===== src/rtl/fpu_issue_sequencer_pkg.sv =====
// Shared FPU issue constants: unit selects, sequencer state encodings, flag bit indices
// and small decode helpers used by the sequencer and the FPU decode stage.
package fpu_issue_sequencer_pkg;

  localparam logic [4:0] SEL_ADD    = 5'd4;
  localparam logic [4:0] SEL_SUB    = 5'd5;
  localparam logic [4:0] SEL_MUL    = 5'd6;
  localparam logic [4:0] SEL_MIN    = 5'd7;
  localparam logic [4:0] SEL_MAX    = 5'd8;
  localparam logic [4:0] SEL_FEQ    = 5'd9;
  localparam logic [4:0] SEL_FLT    = 5'd10;
  localparam logic [4:0] SEL_FLE    = 5'd11;
  localparam logic [4:0] SEL_MV_XW  = 5'd12;
  localparam logic [4:0] SEL_MV_WX  = 5'd13;
  localparam logic [4:0] SEL_CVT_SW = 5'd14;

  localparam logic [1:0] ST_IDLE = 2'd0;
  localparam logic [1:0] ST_EXEC = 2'd1;
  localparam logic [1:0] ST_DONE = 2'd2;

  localparam int FLAG_NV = 4;
  localparam int FLAG_DZ = 3;
  localparam int FLAG_OF = 2;
  localparam int FLAG_UF = 1;
  localparam int FLAG_NX = 0;

  // Counter preload is latency minus one; latency is clamped to 1..15.
  function automatic logic [3:0] lat_load(input int lat);
    if (lat <= 1)       return 4'd0;
    else if (lat >= 15) return 4'd14;
    else                return 4'(lat - 1);
  endfunction

  function automatic logic sel_legal(input logic [4:0] sel);
    case (sel)
      SEL_ADD, SEL_SUB, SEL_MUL, SEL_MIN, SEL_MAX, SEL_FEQ, SEL_FLT,
      SEL_FLE, SEL_MV_XW, SEL_MV_WX, SEL_CVT_SW: return 1'b1;
      default:                                   return 1'b0;
    endcase
  endfunction

  function automatic logic sel_to_int(input logic [4:0] sel);
    case (sel)
      SEL_FEQ, SEL_FLT, SEL_FLE, SEL_MV_XW: return 1'b1;
      default:                             return 1'b0;
    endcase
  endfunction

endpackage


===== src/rtl/fpu_issue_sequencer_lat_counter.sv =====
// 4-bit latency down-counter: load, decrement while non-zero, zero detect.
module fpu_lat_counter (
  input  logic       clk,
  input  logic       rst,
  input  logic       load,
  input  logic [3:0] load_val,
  input  logic       dec,
  output logic       zero
);

  logic [3:0] cnt;

  always_ff @(posedge clk) begin
    if (rst)                      cnt <= 4'd0;
    else if (load)                cnt <= load_val;
    else if (dec && cnt != 4'd0)  cnt <= cnt - 4'd1;
  end

  assign zero = (cnt == 4'd0);

endmodule


===== src/rtl/fpu_issue_sequencer.sv =====
// FP issue sequencer: issues one op, times its latency, holds the result for writeback.
// Optional sticky exception flags when FPU_SEQ_FFLAGS_EN is defined.
module fpu_issue_sequencer
  import fpu_issue_sequencer_pkg::*;
#(
  parameter int XLEN     = 32,
  parameter int LAT_ADD  = 3,
  parameter int LAT_MUL  = 4,
  parameter int LAT_MISC = 1
) (
  input  logic            clk,
  input  logic            rst,
  input  logic            in_valid,
  output logic            in_ready,
  input  logic [4:0]      in_sel,
  input  logic [4:0]      in_rd,
  output logic            stall,
  output logic            fpu_start,
  output logic [4:0]      fpu_sel,
  input  logic [XLEN-1:0] fpu_result,
  input  logic [4:0]      fpu_flags,
  output logic            wb_valid,
  input  logic            wb_ready,
  output logic [XLEN-1:0] wb_data,
  output logic [4:0]      wb_rd,
  output logic            wb_to_int,
  output logic            illegal_op
`ifdef FPU_SEQ_FFLAGS_EN
  ,
  input  logic            fflags_clr,
  output logic [4:0]      fflags
`endif
);

  logic [1:0] state;
  logic       accept;
  logic       legal;
  logic       capture;
  logic       cnt_zero;
  logic [3:0] lat_init;

  assign in_ready = (state == ST_IDLE);
  assign wb_valid = (state == ST_DONE);
  assign stall    = in_valid & ~in_ready;
  assign accept   = in_valid & in_ready;
  assign legal    = sel_legal(in_sel);
  assign capture  = (state == ST_EXEC) & cnt_zero;

  always_comb begin
    case (in_sel)
      SEL_ADD, SEL_SUB: lat_init = lat_load(LAT_ADD);
      SEL_MUL:          lat_init = lat_load(LAT_MUL);
      default:          lat_init = lat_load(LAT_MISC);
    endcase
  end

  fpu_lat_counter u_lat (
    .clk      (clk),
    .rst      (rst),
    .load     (accept & legal),
    .load_val (lat_init),
    .dec      (state == ST_EXEC),
    .zero     (cnt_zero)
  );

  // Illegal selects skip EXEC entirely and report a zero result.
  always_ff @(posedge clk) begin
    if (rst) begin
      state      <= ST_IDLE;
      fpu_start  <= 1'b0;
      fpu_sel    <= 5'd0;
      wb_data    <= '0;
      wb_rd      <= 5'd0;
      wb_to_int  <= 1'b0;
      illegal_op <= 1'b0;
    end else begin
      fpu_start <= 1'b0;
      case (state)
        ST_IDLE: begin
          if (in_valid) begin
            wb_rd      <= in_rd;
            wb_to_int  <= sel_to_int(in_sel);
            illegal_op <= ~legal;
            if (legal) begin
              fpu_sel   <= in_sel;
              fpu_start <= 1'b1;
              state     <= ST_EXEC;
            end else begin
              wb_data <= '0;
              state   <= ST_DONE;
            end
          end
        end
        ST_EXEC: begin
          if (capture) begin
            wb_data <= fpu_result;
            state   <= ST_DONE;
          end
        end
        ST_DONE: begin
          if (wb_ready) state <= ST_IDLE;
        end
        default: state <= ST_IDLE;
      endcase
    end
  end

`ifdef FPU_SEQ_FFLAGS_EN
  // Clear takes priority over a capture in the same cycle.
  always_ff @(posedge clk) begin
    if (rst || fflags_clr)   fflags <= 5'd0;
    else if (capture)        fflags <= fflags | fpu_flags;
    else if (accept && !legal) fflags[FLAG_NV] <= 1'b1;
  end
`else
  logic unused_flags;
  assign unused_flags = ^fpu_flags;
`endif

endmodule

===== config.mk =====
export PLATFORM = ihp-sg13g2
export DESIGN_NAME = fpu_issue_sequencer
export DESIGN_NICKNAME = d
export VERILOG_FILES = /design/src/rtl/fpu_issue_sequencer_pkg.sv /design/src/rtl/fpu_issue_sequencer_lat_counter.sv /design/src/rtl/fpu_issue_sequencer.sv
export SDC_FILE = /design/constraint.sdc
export NUM_CORES = 1
export LEC_CHECK = 0
export ABC_AREA = 1
export BUFFER_PORTS_ARGS = -buffer_cell sg13g2_buf_2
export CAP_MARGIN = 0
export CORE_MARGIN = 20
export CORE_UTILIZATION = 52
export DETAILED_ROUTE_END_ITERATION = 6
export GPL_ROUTABILITY_DRIVEN = 0
export PLACE_DENSITY = 0.86
export SLEW_MARGIN = 10
export SYNTH_ARGS = -nofsm -noshare
export SYNTH_HDL_FRONTEND = slang
export SYNTH_SLANG_ARGS = --single-unit

===== constraint.sdc =====
create_clock -name clk -period 1.5 [get_ports clk]
set_clock_uncertainty 0.2 [all_clocks]
set_input_delay 0.15 -clock clk [delete_from_list [all_inputs] [get_ports clk]]
set_output_delay 0.15 -clock clk [all_outputs]
set_load 0.03 [all_outputs]

==> flow_metrics.env, run 1 <==
export IMPL_outcome="finished, final reports clean"
export IMPL_dieArea_um2=18700
export IMPL_worstSetupPathType="primary input to flip-flop"
export IMPL_setup_viol=0
export IMPL_slew_viol_final=0
export IMPL_r2r_slack_ns=0.11
export IMPL_root_buffer="buf_4"
export IMPL_synth_seq_cells=51
export IMPL_pre_cts_ws_ns=0.113
export IMPL_fmax_ghz=0.681
export IMPL_finalWorstSetupSlack_ns=0.0307
export IMPL_routed_wl_metal3_um=4250
export IMPL_intPower_w=0.00257
export IMPL_worst_hold_slack_ns=0.0188
export IMPL_clock_path_buffers=2
export IMPL_rows=24
export IMPL_yosysWarnings=1
export IMPL_routedWlPerCell_um=21.6
export IMPL_coreArea_um2=8750
export IMPL_maxCapViolations=0
export IMPL_n_fill_cell=384
export IMPL_htreeDepth=3
export IMPL_metal2Wirelength_um=6930
export IMPL_grt_usage_pct=8.38
export IMPL_antenna_left=0
export IMPL_power_density_nw_per_um2=485
export IMPL_synth_area_leaders="dfrbpq_1 51%, nand2_1 12%, a21oi_1 8.0%, nand3_1 7.1%, nor2_1 5.5%"
export IMPL_r2r_cells=7
export IMPL_crit_cells=6
export IMPL_synthCells=324
export IMPL_p_clk_share_pct=15.9
export IMPL_rsz0062_at_grt="true"
export IMPL_crit_required_ns=1.42
export IMPL_numCtsBuffers=9
export IMPL_crit_chain="dlygate4sd3_1 -> nor2_1 -> xnor2_1 -> nand3_1 -> a21oi_1 -> dlygate4sd3_1"
export IMPL_period_needed_ns=1.47
export IMPL_cp_arrival_ns=1.39
export IMPL_drt_pass1_iterations=6
export IMPL_drv_fanout=0
export IMPL_antenna_found_initial=0
export IMPL_cp_num_buf_inv=2
export IMPL_drc=0
export IMPL_pwr_share_comb_pct=23.2
export IMPL_start_util_pct=55.7
export IMPL_ys_seq_area_share_pct=51.2
export IMPL_start_kind="primary input"
export IMPL_synth_area_per_cell_um2=15.1
export IMPL_drive_gt1_share_pct=25.7
export IMPL_ir_drop_mv=12.6
export IMPL_netlist_area_leader_share_pct=51.2
export IMPL_min_path_cells=5
export IMPL_leakage_nw=158
export IMPL_die_w_um=137
export IMPL_yosysUniqueCellTypes=24
export IMPL_dp_hpwl_um=8320
export IMPL_seqPwrFrac_pct=60.9
export IMPL_drt_initial_drc_count=187
export IMPL_hold_viol_final=0
export IMPL_clk_latency_ns=0.23
export IMPL_die_h_um=137
export IMPL_relSlewSlack_pct=91.9
export IMPL_grt_pass1_vias=2694
export IMPL_grt_max_degree=9
export IMPL_endpoint_kind="flip-flop"
export IMPL_cp_max_fo=5
export IMPL_via_count=2739
export IMPL_p_sw_share_pct=23.9
export IMPL_p_sw_w=0.000808
export IMPL_via_per_inst=5.13
export IMPL_worst_slew_pin_slew_ns=0.204
export IMPL_cts_tree="done"
export IMPL_max_stage_delay_ns=0.41
export IMPL_drt_total_wl_um=11600
export IMPL_cp_slowest_cell="dlygate4sd3_1"
export IMPL_port_buffers=93
export IMPL_overflow=0
export IMPL_period_share_pct=98.0
export IMPL_p_total_w=0.00338
export IMPL_grt_pass1_wl_um=17800
export IMPL_netlist_area_um2=4880
export IMPL_nets=582
export IMPL_clk_pin_slew_ns=0.05
export IMPL_cp_top_family="buffers and inverters"
export IMPL_syn_to_final_growth_pct=42.8
export IMPL_metal4_length_um=367
export IMPL_yosysTopAreaCell="dfrbpq_1"
export IMPL_worst_path_most_repeated_cell="dlygate4sd3_1"
export IMPL_io_pins=99
export IMPL_min_path_type="primary input to flip-flop"
export IMPL_tap_cells=0
export IMPL_diodes=0
export IMPL_cts_sinks=51
[per-stage QoR]
step	utilization [%]	area, µm²	TNS, ns	std cells
2_1_floorplan	-	5240	0	374
3_5_place_dp	70.2	6150	0	481
3_3_place_gp	70.2	6150	0	481
6_report	79.6	6970	0	534
5_1_grt	79.6	6970	-0.0187	534
4_1_cts	78.9	6910	0	532
[synth_stat cells, drive strengths merged]
cell    number
o21ai       11
nand3       38
nand2       87
nor3         3
and2         1
dfrbpq      51
buf         22
nand2b       1
inv         18
nor2        39
nor2b        4
a21oi       44
xnor2        2
tiehi        1
nand3b       2
[cells in the final DEF (no fill, tap or decap), types with 3 or more instances in the layout]
master,netlist,layout
a21oi_1,43,42
buf_1,5,19
buf_2,5,102
buf_4,4,10
buf_8,8,8
dfrbpq_1,51,51
dlygate4sd3_1,0,37
inv_1,14,19
inv_2,4,4
nand2_1,83,82
nand2_2,4,5
nand3_1,38,38
nor2_1,37,36
nor2_2,2,3
nor2b_1,3,3
o21ai_1,11,11
tiehi,1,51
[path summary, 6_finish.rpt]
check / startpoint / end
worst min-delay path: fpu_result[28] / wb_data[28]$_SDFFE_PP0P_
worst max-delay path: in_sel[1] / wb_to_int$_SDFFE_PP0P_
worst max register to register: u_lat.cnt[0]$_SDFFE_PP0P_ / wb_data[25]$_SDFFE_PP0P_
worst min register to register: fpu_sel[4]$_SDFFE_PP0P_ / fpu_sel[4]$_SDFFE_PP0P_
[worst reg2reg max path, stage by stage (launching register included)]
cell      delay (ns)
dfrbpq_1        0.24
nor3_2          0.14
a21oi_2         0.10
nor2b_2         0.15
buf_8           0.13
buf_2           0.12
a21oi_1         0.10
nor2_1          0.09
[layout make-up]
| type | instances | area (µm²) | share of cell area [%] |
|---|---|---|---|
| Inverter | 18 | 105 | 1.51 |
| Clock buffer | 9 | 131 | 1.87 |
| Multi-Input combinational cell | 232 | 1950 | 28.0 |
| Sequential cell | 51 | 2500 | 35.9 |
| Tie cell | 51 | 370 | 5.31 |
| Timing Repair Buffer | 168 | 1890 | 27.1 |
| Clock inverter | 5 | 27.2 | 0.391 |
[flip-flops by register name, summed over array words and instances (netlist names)]
name and flops:
fpu_sel 5, fpu_start 1, illegal_op 1, state 2
u_lat.cnt 4, wb_data 32, wb_rd 5, wb_to_int 1
[logic make-up after synthesis]
| group | share of synthesized area [%] |
|---|---|
| and+or+nand+nor | 28.8 |
| DFF | 51.2 |
| AOI/OAI and AO/OA | 10.3 |
| xor gates and xnor gates | 0.595 |
| buffers and inverters | 8.89 |
| other | 0.149 |
[power by group through the flow]
stage	Sequential, W	Clock [W]	Combinational (W)
2_1_floorplan	0.00220	0	0.000360
3_3_place_gp	0.00208	0	0.000670
3_5_place_dp	0.00209	0	0.000694
4_1_cts	0.00206	0.000543	0.000755
5_1_grt	0.00207	0.000599	0.000850
6_report	0.00206	0.000537	0.000784
[repair_timing]
item | in CTS | in global routing
hold buffers | 37 | 1
setup endpoints to repair | 0 | 23
gates resized for setup | 0 | 9
setup buffers | 0 | 3
endpoints found under the hold margin | 39 | 1
[per-layer routing]
| layer | global-route usage (%) | vias up | share of wire (%) |
|---|---|---|---|
| Metal3 | 11.0 | 60 | 37 |
| Metal5 | 0 | - | 0.12 |
| Metal2 | 24.0 | 1224 | 60 |
| Metal1 | - | 1453 | - |
| Metal4 | 0.320 | 2 | 3.2 |
Power figures use the tool's default switching activity.
==> run 2, diff against run 1 <==
Settings changed: CORE_ASPECT_RATIO from default to 1.75, SKIP_CTS_REPAIR_TIMING from default to 1.
==> run 2 against run 1 <==
Net effect:
- the run now ends with negative hold slack unresolved
- via count is 3.5% lower
- register-to-register slack improved by 0.05 ns
- combinational power down 6.8%
- wire length down 4.2%
- non-clock buffer count shrank 3
- die area grew 1.6%
- clock power fell by 1%
- critical path type unchanged
- highest routed layer is now Metal4
==> flow_metrics.env, run 2 (same netlist as run 1, synthesis figures left out) <==
export IMPL_syn_to_final_growth_pct=38.7
export IMPL_cp_arrival_ns=1.26
export IMPL_antenna_found_initial=0
export IMPL_setup_viol=0
export IMPL_cts_tree="done"
export IMPL_coreArea_um2=9100
export IMPL_cts_sinks=51
export IMPL_outcome="finished, violations left"
export IMPL_start_kind="primary input"
export IMPL_tap_cells=0
export IMPL_final_common_cell="buf_2"
export IMPL_worst_slew_pin_slew_ns=0.172
export IMPL_drt_initial_drc_count=195
export IMPL_r2r_end="wb_data[8]$_SDFFE_PP0P_"
export IMPL_grt_pass1_vias=2446
export IMPL_numCtsBuffers=9
export IMPL_drt_total_wl_um=11100
export IMPL_pwr_share_comb_pct=22.0
export IMPL_drv_fanout=0
export IMPL_die_w_um=113
export IMPL_finalSetupTns_ns=0
export IMPL_p_total_w=0.00332
export IMPL_io_pins=99
export IMPL_largestRegisters="wb_data (32), fpu_sel (5), wb_rd (5)"
export IMPL_worstSetupPathType="primary input to flip-flop"
export IMPL_maxCapViolations=0
export IMPL_routed_wl_metal3_um=3540
export IMPL_overflow=0
export IMPL_r2r_start="u_lat.cnt[0]$_SDFFE_PP0P_"
export IMPL_n_fill_cell=443
export IMPL_power_density_nw_per_um2=491
export IMPL_rows=33
export IMPL_dieArea_um2=19000
export IMPL_port_buffers=93
export IMPL_htreeDepth=3
export IMPL_min_path_cells=5
export IMPL_top_register="wb_data"
export IMPL_grt_max_degree=9
export IMPL_whs_endpoint="wb_data[28]$_SDFFE_PP0P_"
export IMPL_p_sw_share_pct=23.6
export IMPL_leakage_nw=187
export IMPL_via_per_inst=4.98
export IMPL_period_needed_ns=1.36
export IMPL_p_clk_share_pct=16.0
export IMPL_rsz0062_at_grt="false"
export IMPL_ir_drop_mv=6.24
export IMPL_routedWlPerCell_um=20.9
export IMPL_relSlewSlack_pct=93.1
export IMPL_metal2Wirelength_um=7100
export IMPL_slew_viol_final=0
export IMPL_final_cell_mix="98 x buf_2, 83 x nand2_1, 51 x dfrbpq_1, 51 x tiehi, 43 x a21oi_1"
export IMPL_dp_hpwl_um=8450
export IMPL_p_sw_w=0.000785
export IMPL_r2r_cells=7
export IMPL_metal4_length_um=437
export IMPL_diodes=0
export IMPL_largest_reg_flops=32
export IMPL_nets=579
export IMPL_top_layer_used="Metal4"
export IMPL_fmax_ghz=0.735
export IMPL_via_count=2642
export IMPL_crit_required_ns=1.40
export IMPL_intPower_w=0.00254
export IMPL_antenna_left=0
export IMPL_drive_gt1_share_pct=23.4
export IMPL_clk_pin_slew_ns=0.05
export IMPL_hold_viol_final=7
export IMPL_clock_path_buffers=2
export IMPL_drc=0
export IMPL_start_util_pct=53.6
export IMPL_grt_usage_pct=7.72
export IMPL_violations="negative hold slack"
export IMPL_cp_max_fo=6
export IMPL_grt_pass1_wl_um=16000
export IMPL_worst_hold_slack_ns=-0.0153
export IMPL_clk_latency_ns=0.23
export IMPL_endpoint_kind="flip-flop"
export IMPL_period_share_pct=90.7
export IMPL_min_path_type="primary input to flip-flop"
export IMPL_die_h_um=168
export IMPL_drt_pass1_iterations=4
export IMPL_r2r_slack_ns=0.16
export IMPL_root_buffer="buf_4"
export IMPL_min_delay_start="fpu_result[28]"
export IMPL_seqPwrFrac_pct=62.0
run 2: cell types whose count changed in the layout (fill, tap and decap cells not counted):
cell / delta
dlygate4sd3_1: -6
nand2_1: +1
buf_1: +14
buf_2: -4
nor2_1: +1
nor2_2: -1
dlygate4sd2_1: -1
a21oi_1: +1
a21oi_2: -1
buf_8: -6
nand2_2: -1
run 2: layout make-up:
type | count | area [µm²] | area share [%]
clock inverters | 5 | 27.2 | 0.402
clock buffers | 9 | 131 | 1.93
inverters | 18 | 105 | 1.55
tie cells | 51 | 370 | 5.47
flip-flops and latches | 51 | 2500 | 36.9
multi-input cells | 232 | 1940 | 28.7
repair buffers | 165 | 1700 | 25.1
run 2: layer usage:
layer | global-route usage (%) | vias up
Metal5 | 0 | -
Metal1 | - | 1451
Metal2 | 23.2 | 1130
Metal3 | 9.27 | 61
Metal4 | 0 | 0
run 2: stage by stage:
stage / setup slack, ns / cells / util [%] / instance area, µm²
final: 0.140 / 531 / 74.4 / 6770
after global placement: 0.148 / 484 / 66.7 / 6070
after floorplan: 0.363 / 374 / - / 5240
after detailed placement: 0.104 / 484 / 66.7 / 6070
after CTS: 0.0903 / 498 / 68.5 / 6230
after global routing: 0.0661 / 531 / 74.4 / 6770
run 2: how the worst max path moves through the flow:
stage                     depth (start not counted)                      start  slack (ns)                  endpoint
after floorplan                                   8      state[0]$_SDFFE_PP0P_        0.36   wb_data[8]$_SDFFE_PP0P_
after global placement                            8  u_lat.cnt[0]$_SDFFE_PP0P_        0.15  wb_data[19]$_SDFFE_PP0P_
after detailed placement                          8  u_lat.cnt[0]$_SDFFE_PP0P_        0.10  wb_data[18]$_SDFFE_PP0P_
after CTS                                         7  u_lat.cnt[0]$_SDFFE_PP0P_        0.09  wb_data[12]$_SDFFE_PP0P_
after global routing                              9                   in_valid        0.07   wb_data[8]$_SDFFE_PP0P_
final                                             9                   in_valid        0.14   wb_data[8]$_SDFFE_PP0P_
run 2: worst max-delay path: stages:
cell and delay (ns):
dlygate4sd3_1 0.35, buf_2 0.09, inv_1 0.05, nand2_1 0.05, nor2b_2 0.14, buf_2 0.13, buf_1 0.12, a21oi_1 0.08
nor2_1 0.10
run 2: power by group through the flow:
| stage | Clock [W] | Sequential (W) | Combinational [W] |
|---|---|---|---|
| 3_3_place_gp | 0 | 0.00208 | 0.000652 |
| 5_1_grt | 0.000595 | 0.00207 | 0.000807 |
| 4_1_cts | 0.000542 | 0.00206 | 0.000675 |
| 3_5_place_dp | 0 | 0.00209 | 0.000671 |
| 2_1_floorplan | 0 | 0.00220 | 0.000360 |
| 6_report | 0.000530 | 0.00206 | 0.000731 |
==> run 3, diff against run 2 <==
==> constraint.sdc (replaced) <==
create_clock -name clk -period 1.5 [get_ports clk]
set_clock_uncertainty 0.2 [all_clocks]
set_input_delay 0.3 -clock clk [delete_from_list [all_inputs] [get_ports clk]]
set_output_delay 0.3 -clock clk [all_outputs]
set_load 0.03 [all_outputs]
==> run 3 against run 2 <==
Net effect:
- the flow now finishes without violations
- non-clock buffer count fell by 35
- flip-flop and latch count unchanged
- via count decreased by 4.0%
- clock power about the same
- power fell by 1.0%
- first-iteration DRC count is 39% lower
- clock-buffer cell count unchanged
==> flow_metrics.env, run 3 (same netlist as run 1, synthesis figures left out) <==
export IMPL_start_util_pct=53.6
export IMPL_cts_tree="done"
export IMPL_die_w_um=113
export IMPL_nets=544
export IMPL_slew_viol_final=0
export IMPL_dieArea_um2=19000
export IMPL_via_per_inst=5.11
export IMPL_outcome="finished, final reports clean"
export IMPL_multiInputGateArea_um2=1940
export IMPL_tap_cells=0
export IMPL_cp_max_fo=8
export IMPL_clk_latency_ns=0.23
export IMPL_setup_viol=0
export IMPL_overflow=0
export IMPL_start_kind="flip-flop"
export IMPL_drc=0
export IMPL_ir_drop_mv=8.41
export IMPL_n_fill_cell=476
export IMPL_cts_sinks=51
export IMPL_grt_max_degree=9
export IMPL_crit_required_ns=1.42
export IMPL_finalWorstSetupSlack_ns=0.133
export IMPL_min_path_type="primary input to flip-flop"
export IMPL_dp_hpwl_um=8330
export IMPL_antenna_found_initial=0
export IMPL_drt_pass1_iterations=4
export IMPL_rsz0062_at_grt="false"
export IMPL_grt_pass1_wl_um=15700
export IMPL_diodes=0
export IMPL_port_buffers=93
export IMPL_finalSetupTns_ns=0
export IMPL_htreeDepth=3
export IMPL_io_pins=99
export IMPL_cp_arrival_ns=1.29
export IMPL_syn_to_final_growth_pct=29.6
export IMPL_clk_pin_slew_ns=0.05
export IMPL_top_register="wb_data"
export IMPL_period_needed_ns=1.37
export IMPL_clock_path_buffers=2
export IMPL_drt_total_wl_um=10200
export IMPL_endpoint_kind="flip-flop"
export IMPL_drt_initial_drc_count=119
export IMPL_grt_pass1_vias=2396
export IMPL_final_common_cell="buf_2"
export IMPL_fmax_ghz=0.731
export IMPL_drive_gt1_share_pct=27.0
export IMPL_hold_viol_final=0
export IMPL_relSlewSlack_pct=92.7
export IMPL_final_cell_mix="100 x buf_2, 83 x nand2_1, 51 x dfrbpq_1, 51 x tiehi, 43 x a21oi_1"
export IMPL_antenna_left=0
export IMPL_leakage_nw=206
export IMPL_pre_cts_ws_ns=0.0305
export IMPL_r2r_slack_ns=0.13
export IMPL_period_share_pct=91.2
export IMPL_worst_slew_pin_slew_ns=0.183
export IMPL_root_buffer="buf_4"
export IMPL_coreArea_um2=9100
export IMPL_largestRegisters="wb_data (32), fpu_sel (5), wb_rd (5)"
export IMPL_utilization_pct=69.5
export IMPL_largest_reg_flops=32
export IMPL_maxCapViolations=0
export IMPL_numCtsBuffers=9
export IMPL_rows=33
export IMPL_power_density_nw_per_um2=520
export IMPL_worstSetupPathType="flip-flop to flip-flop"
export IMPL_seq_area_um2=2500
export IMPL_routedWlPerCell_um=20.5
export IMPL_via_count=2535
export IMPL_die_h_um=168
export IMPL_worst_hold_slack_ns=0.0381
export IMPL_grt_usage_pct=7.61
export IMPL_drv_fanout=0
## run 3: cell count changes in the layout (fill, tap and decap cells not counted)
| cell | before | now |
|---|---|---|
| dlygate4sd3_1 | 31 | 0 |
| buf_1 | 33 | 19 |
| buf_4 | 10 | 15 |
| buf_8 | 2 | 5 |
| buf_2 | 98 | 100 |
## run 3: layout make-up
| cell class | instances | share of cell area [%] |
|---|---|---|
| inverters | 18 | 1.66 |
| flip-flops and latches | 51 | 39.5 |
| clock inverters | 5 | 0.431 |
| tie cells | 51 | 5.86 |
| repair buffers | 130 | 19.8 |
| multi-input cells | 232 | 30.7 |
| clock buffers | 9 | 2.07 |
## run 3: critical path, stage by stage (launching register included)
cell and delay [ns]:
dfrbpq_1 0.23, nor3_2 0.14, a21oi_2 0.09, nor2b_2 0.14, buf_4 0.18, buf_8 0.10
nand3_1 0.09, nand2_1 0.06, nor2_1 0.03
## run 3: report_power, final
group / switching [W] / internal [W] / total, W
Sequential: 0.0000456 / 0.00201 / 0.00206
Clock: 0.000296 / 0.000232 / 0.000528
Combinational: 0.000428 / 0.000275 / 0.000703
## run 3: through the flow
stage,area (µm²),total power (W),cells
floorplan,5240,0.00256,374
global placement,6160,0.00277,482
detailed placement,6160,0.00279,482
CTS,6320,0.00331,496
global route,6320,0.00344,496
finish,6320,0.00329,496
## run 3: metal layers
metal	track usage [%]	routed length, µm	share of wire [%]
Metal5	0	0	0
Metal2	23.5	6440	63
Metal4	0	220	2.2
Metal3	8.69	3500	34
## run 3: worst paths after layout
kind / from / end / cells past startpoint
worst min-delay path: rst / state[1]$_SDFFE_PP0P_ / 2
worst max register to register: u_lat.cnt[0]$_SDFFE_PP0P_ / wb_data[11]$_SDFFE_PP0P_ / 8
worst max-delay path: u_lat.cnt[0]$_SDFFE_PP0P_ / wb_data[11]$_SDFFE_PP0P_ / 8
worst min register to register: fpu_sel[4]$_SDFFE_PP0P_ / fpu_sel[4]$_SDFFE_PP0P_ / 1
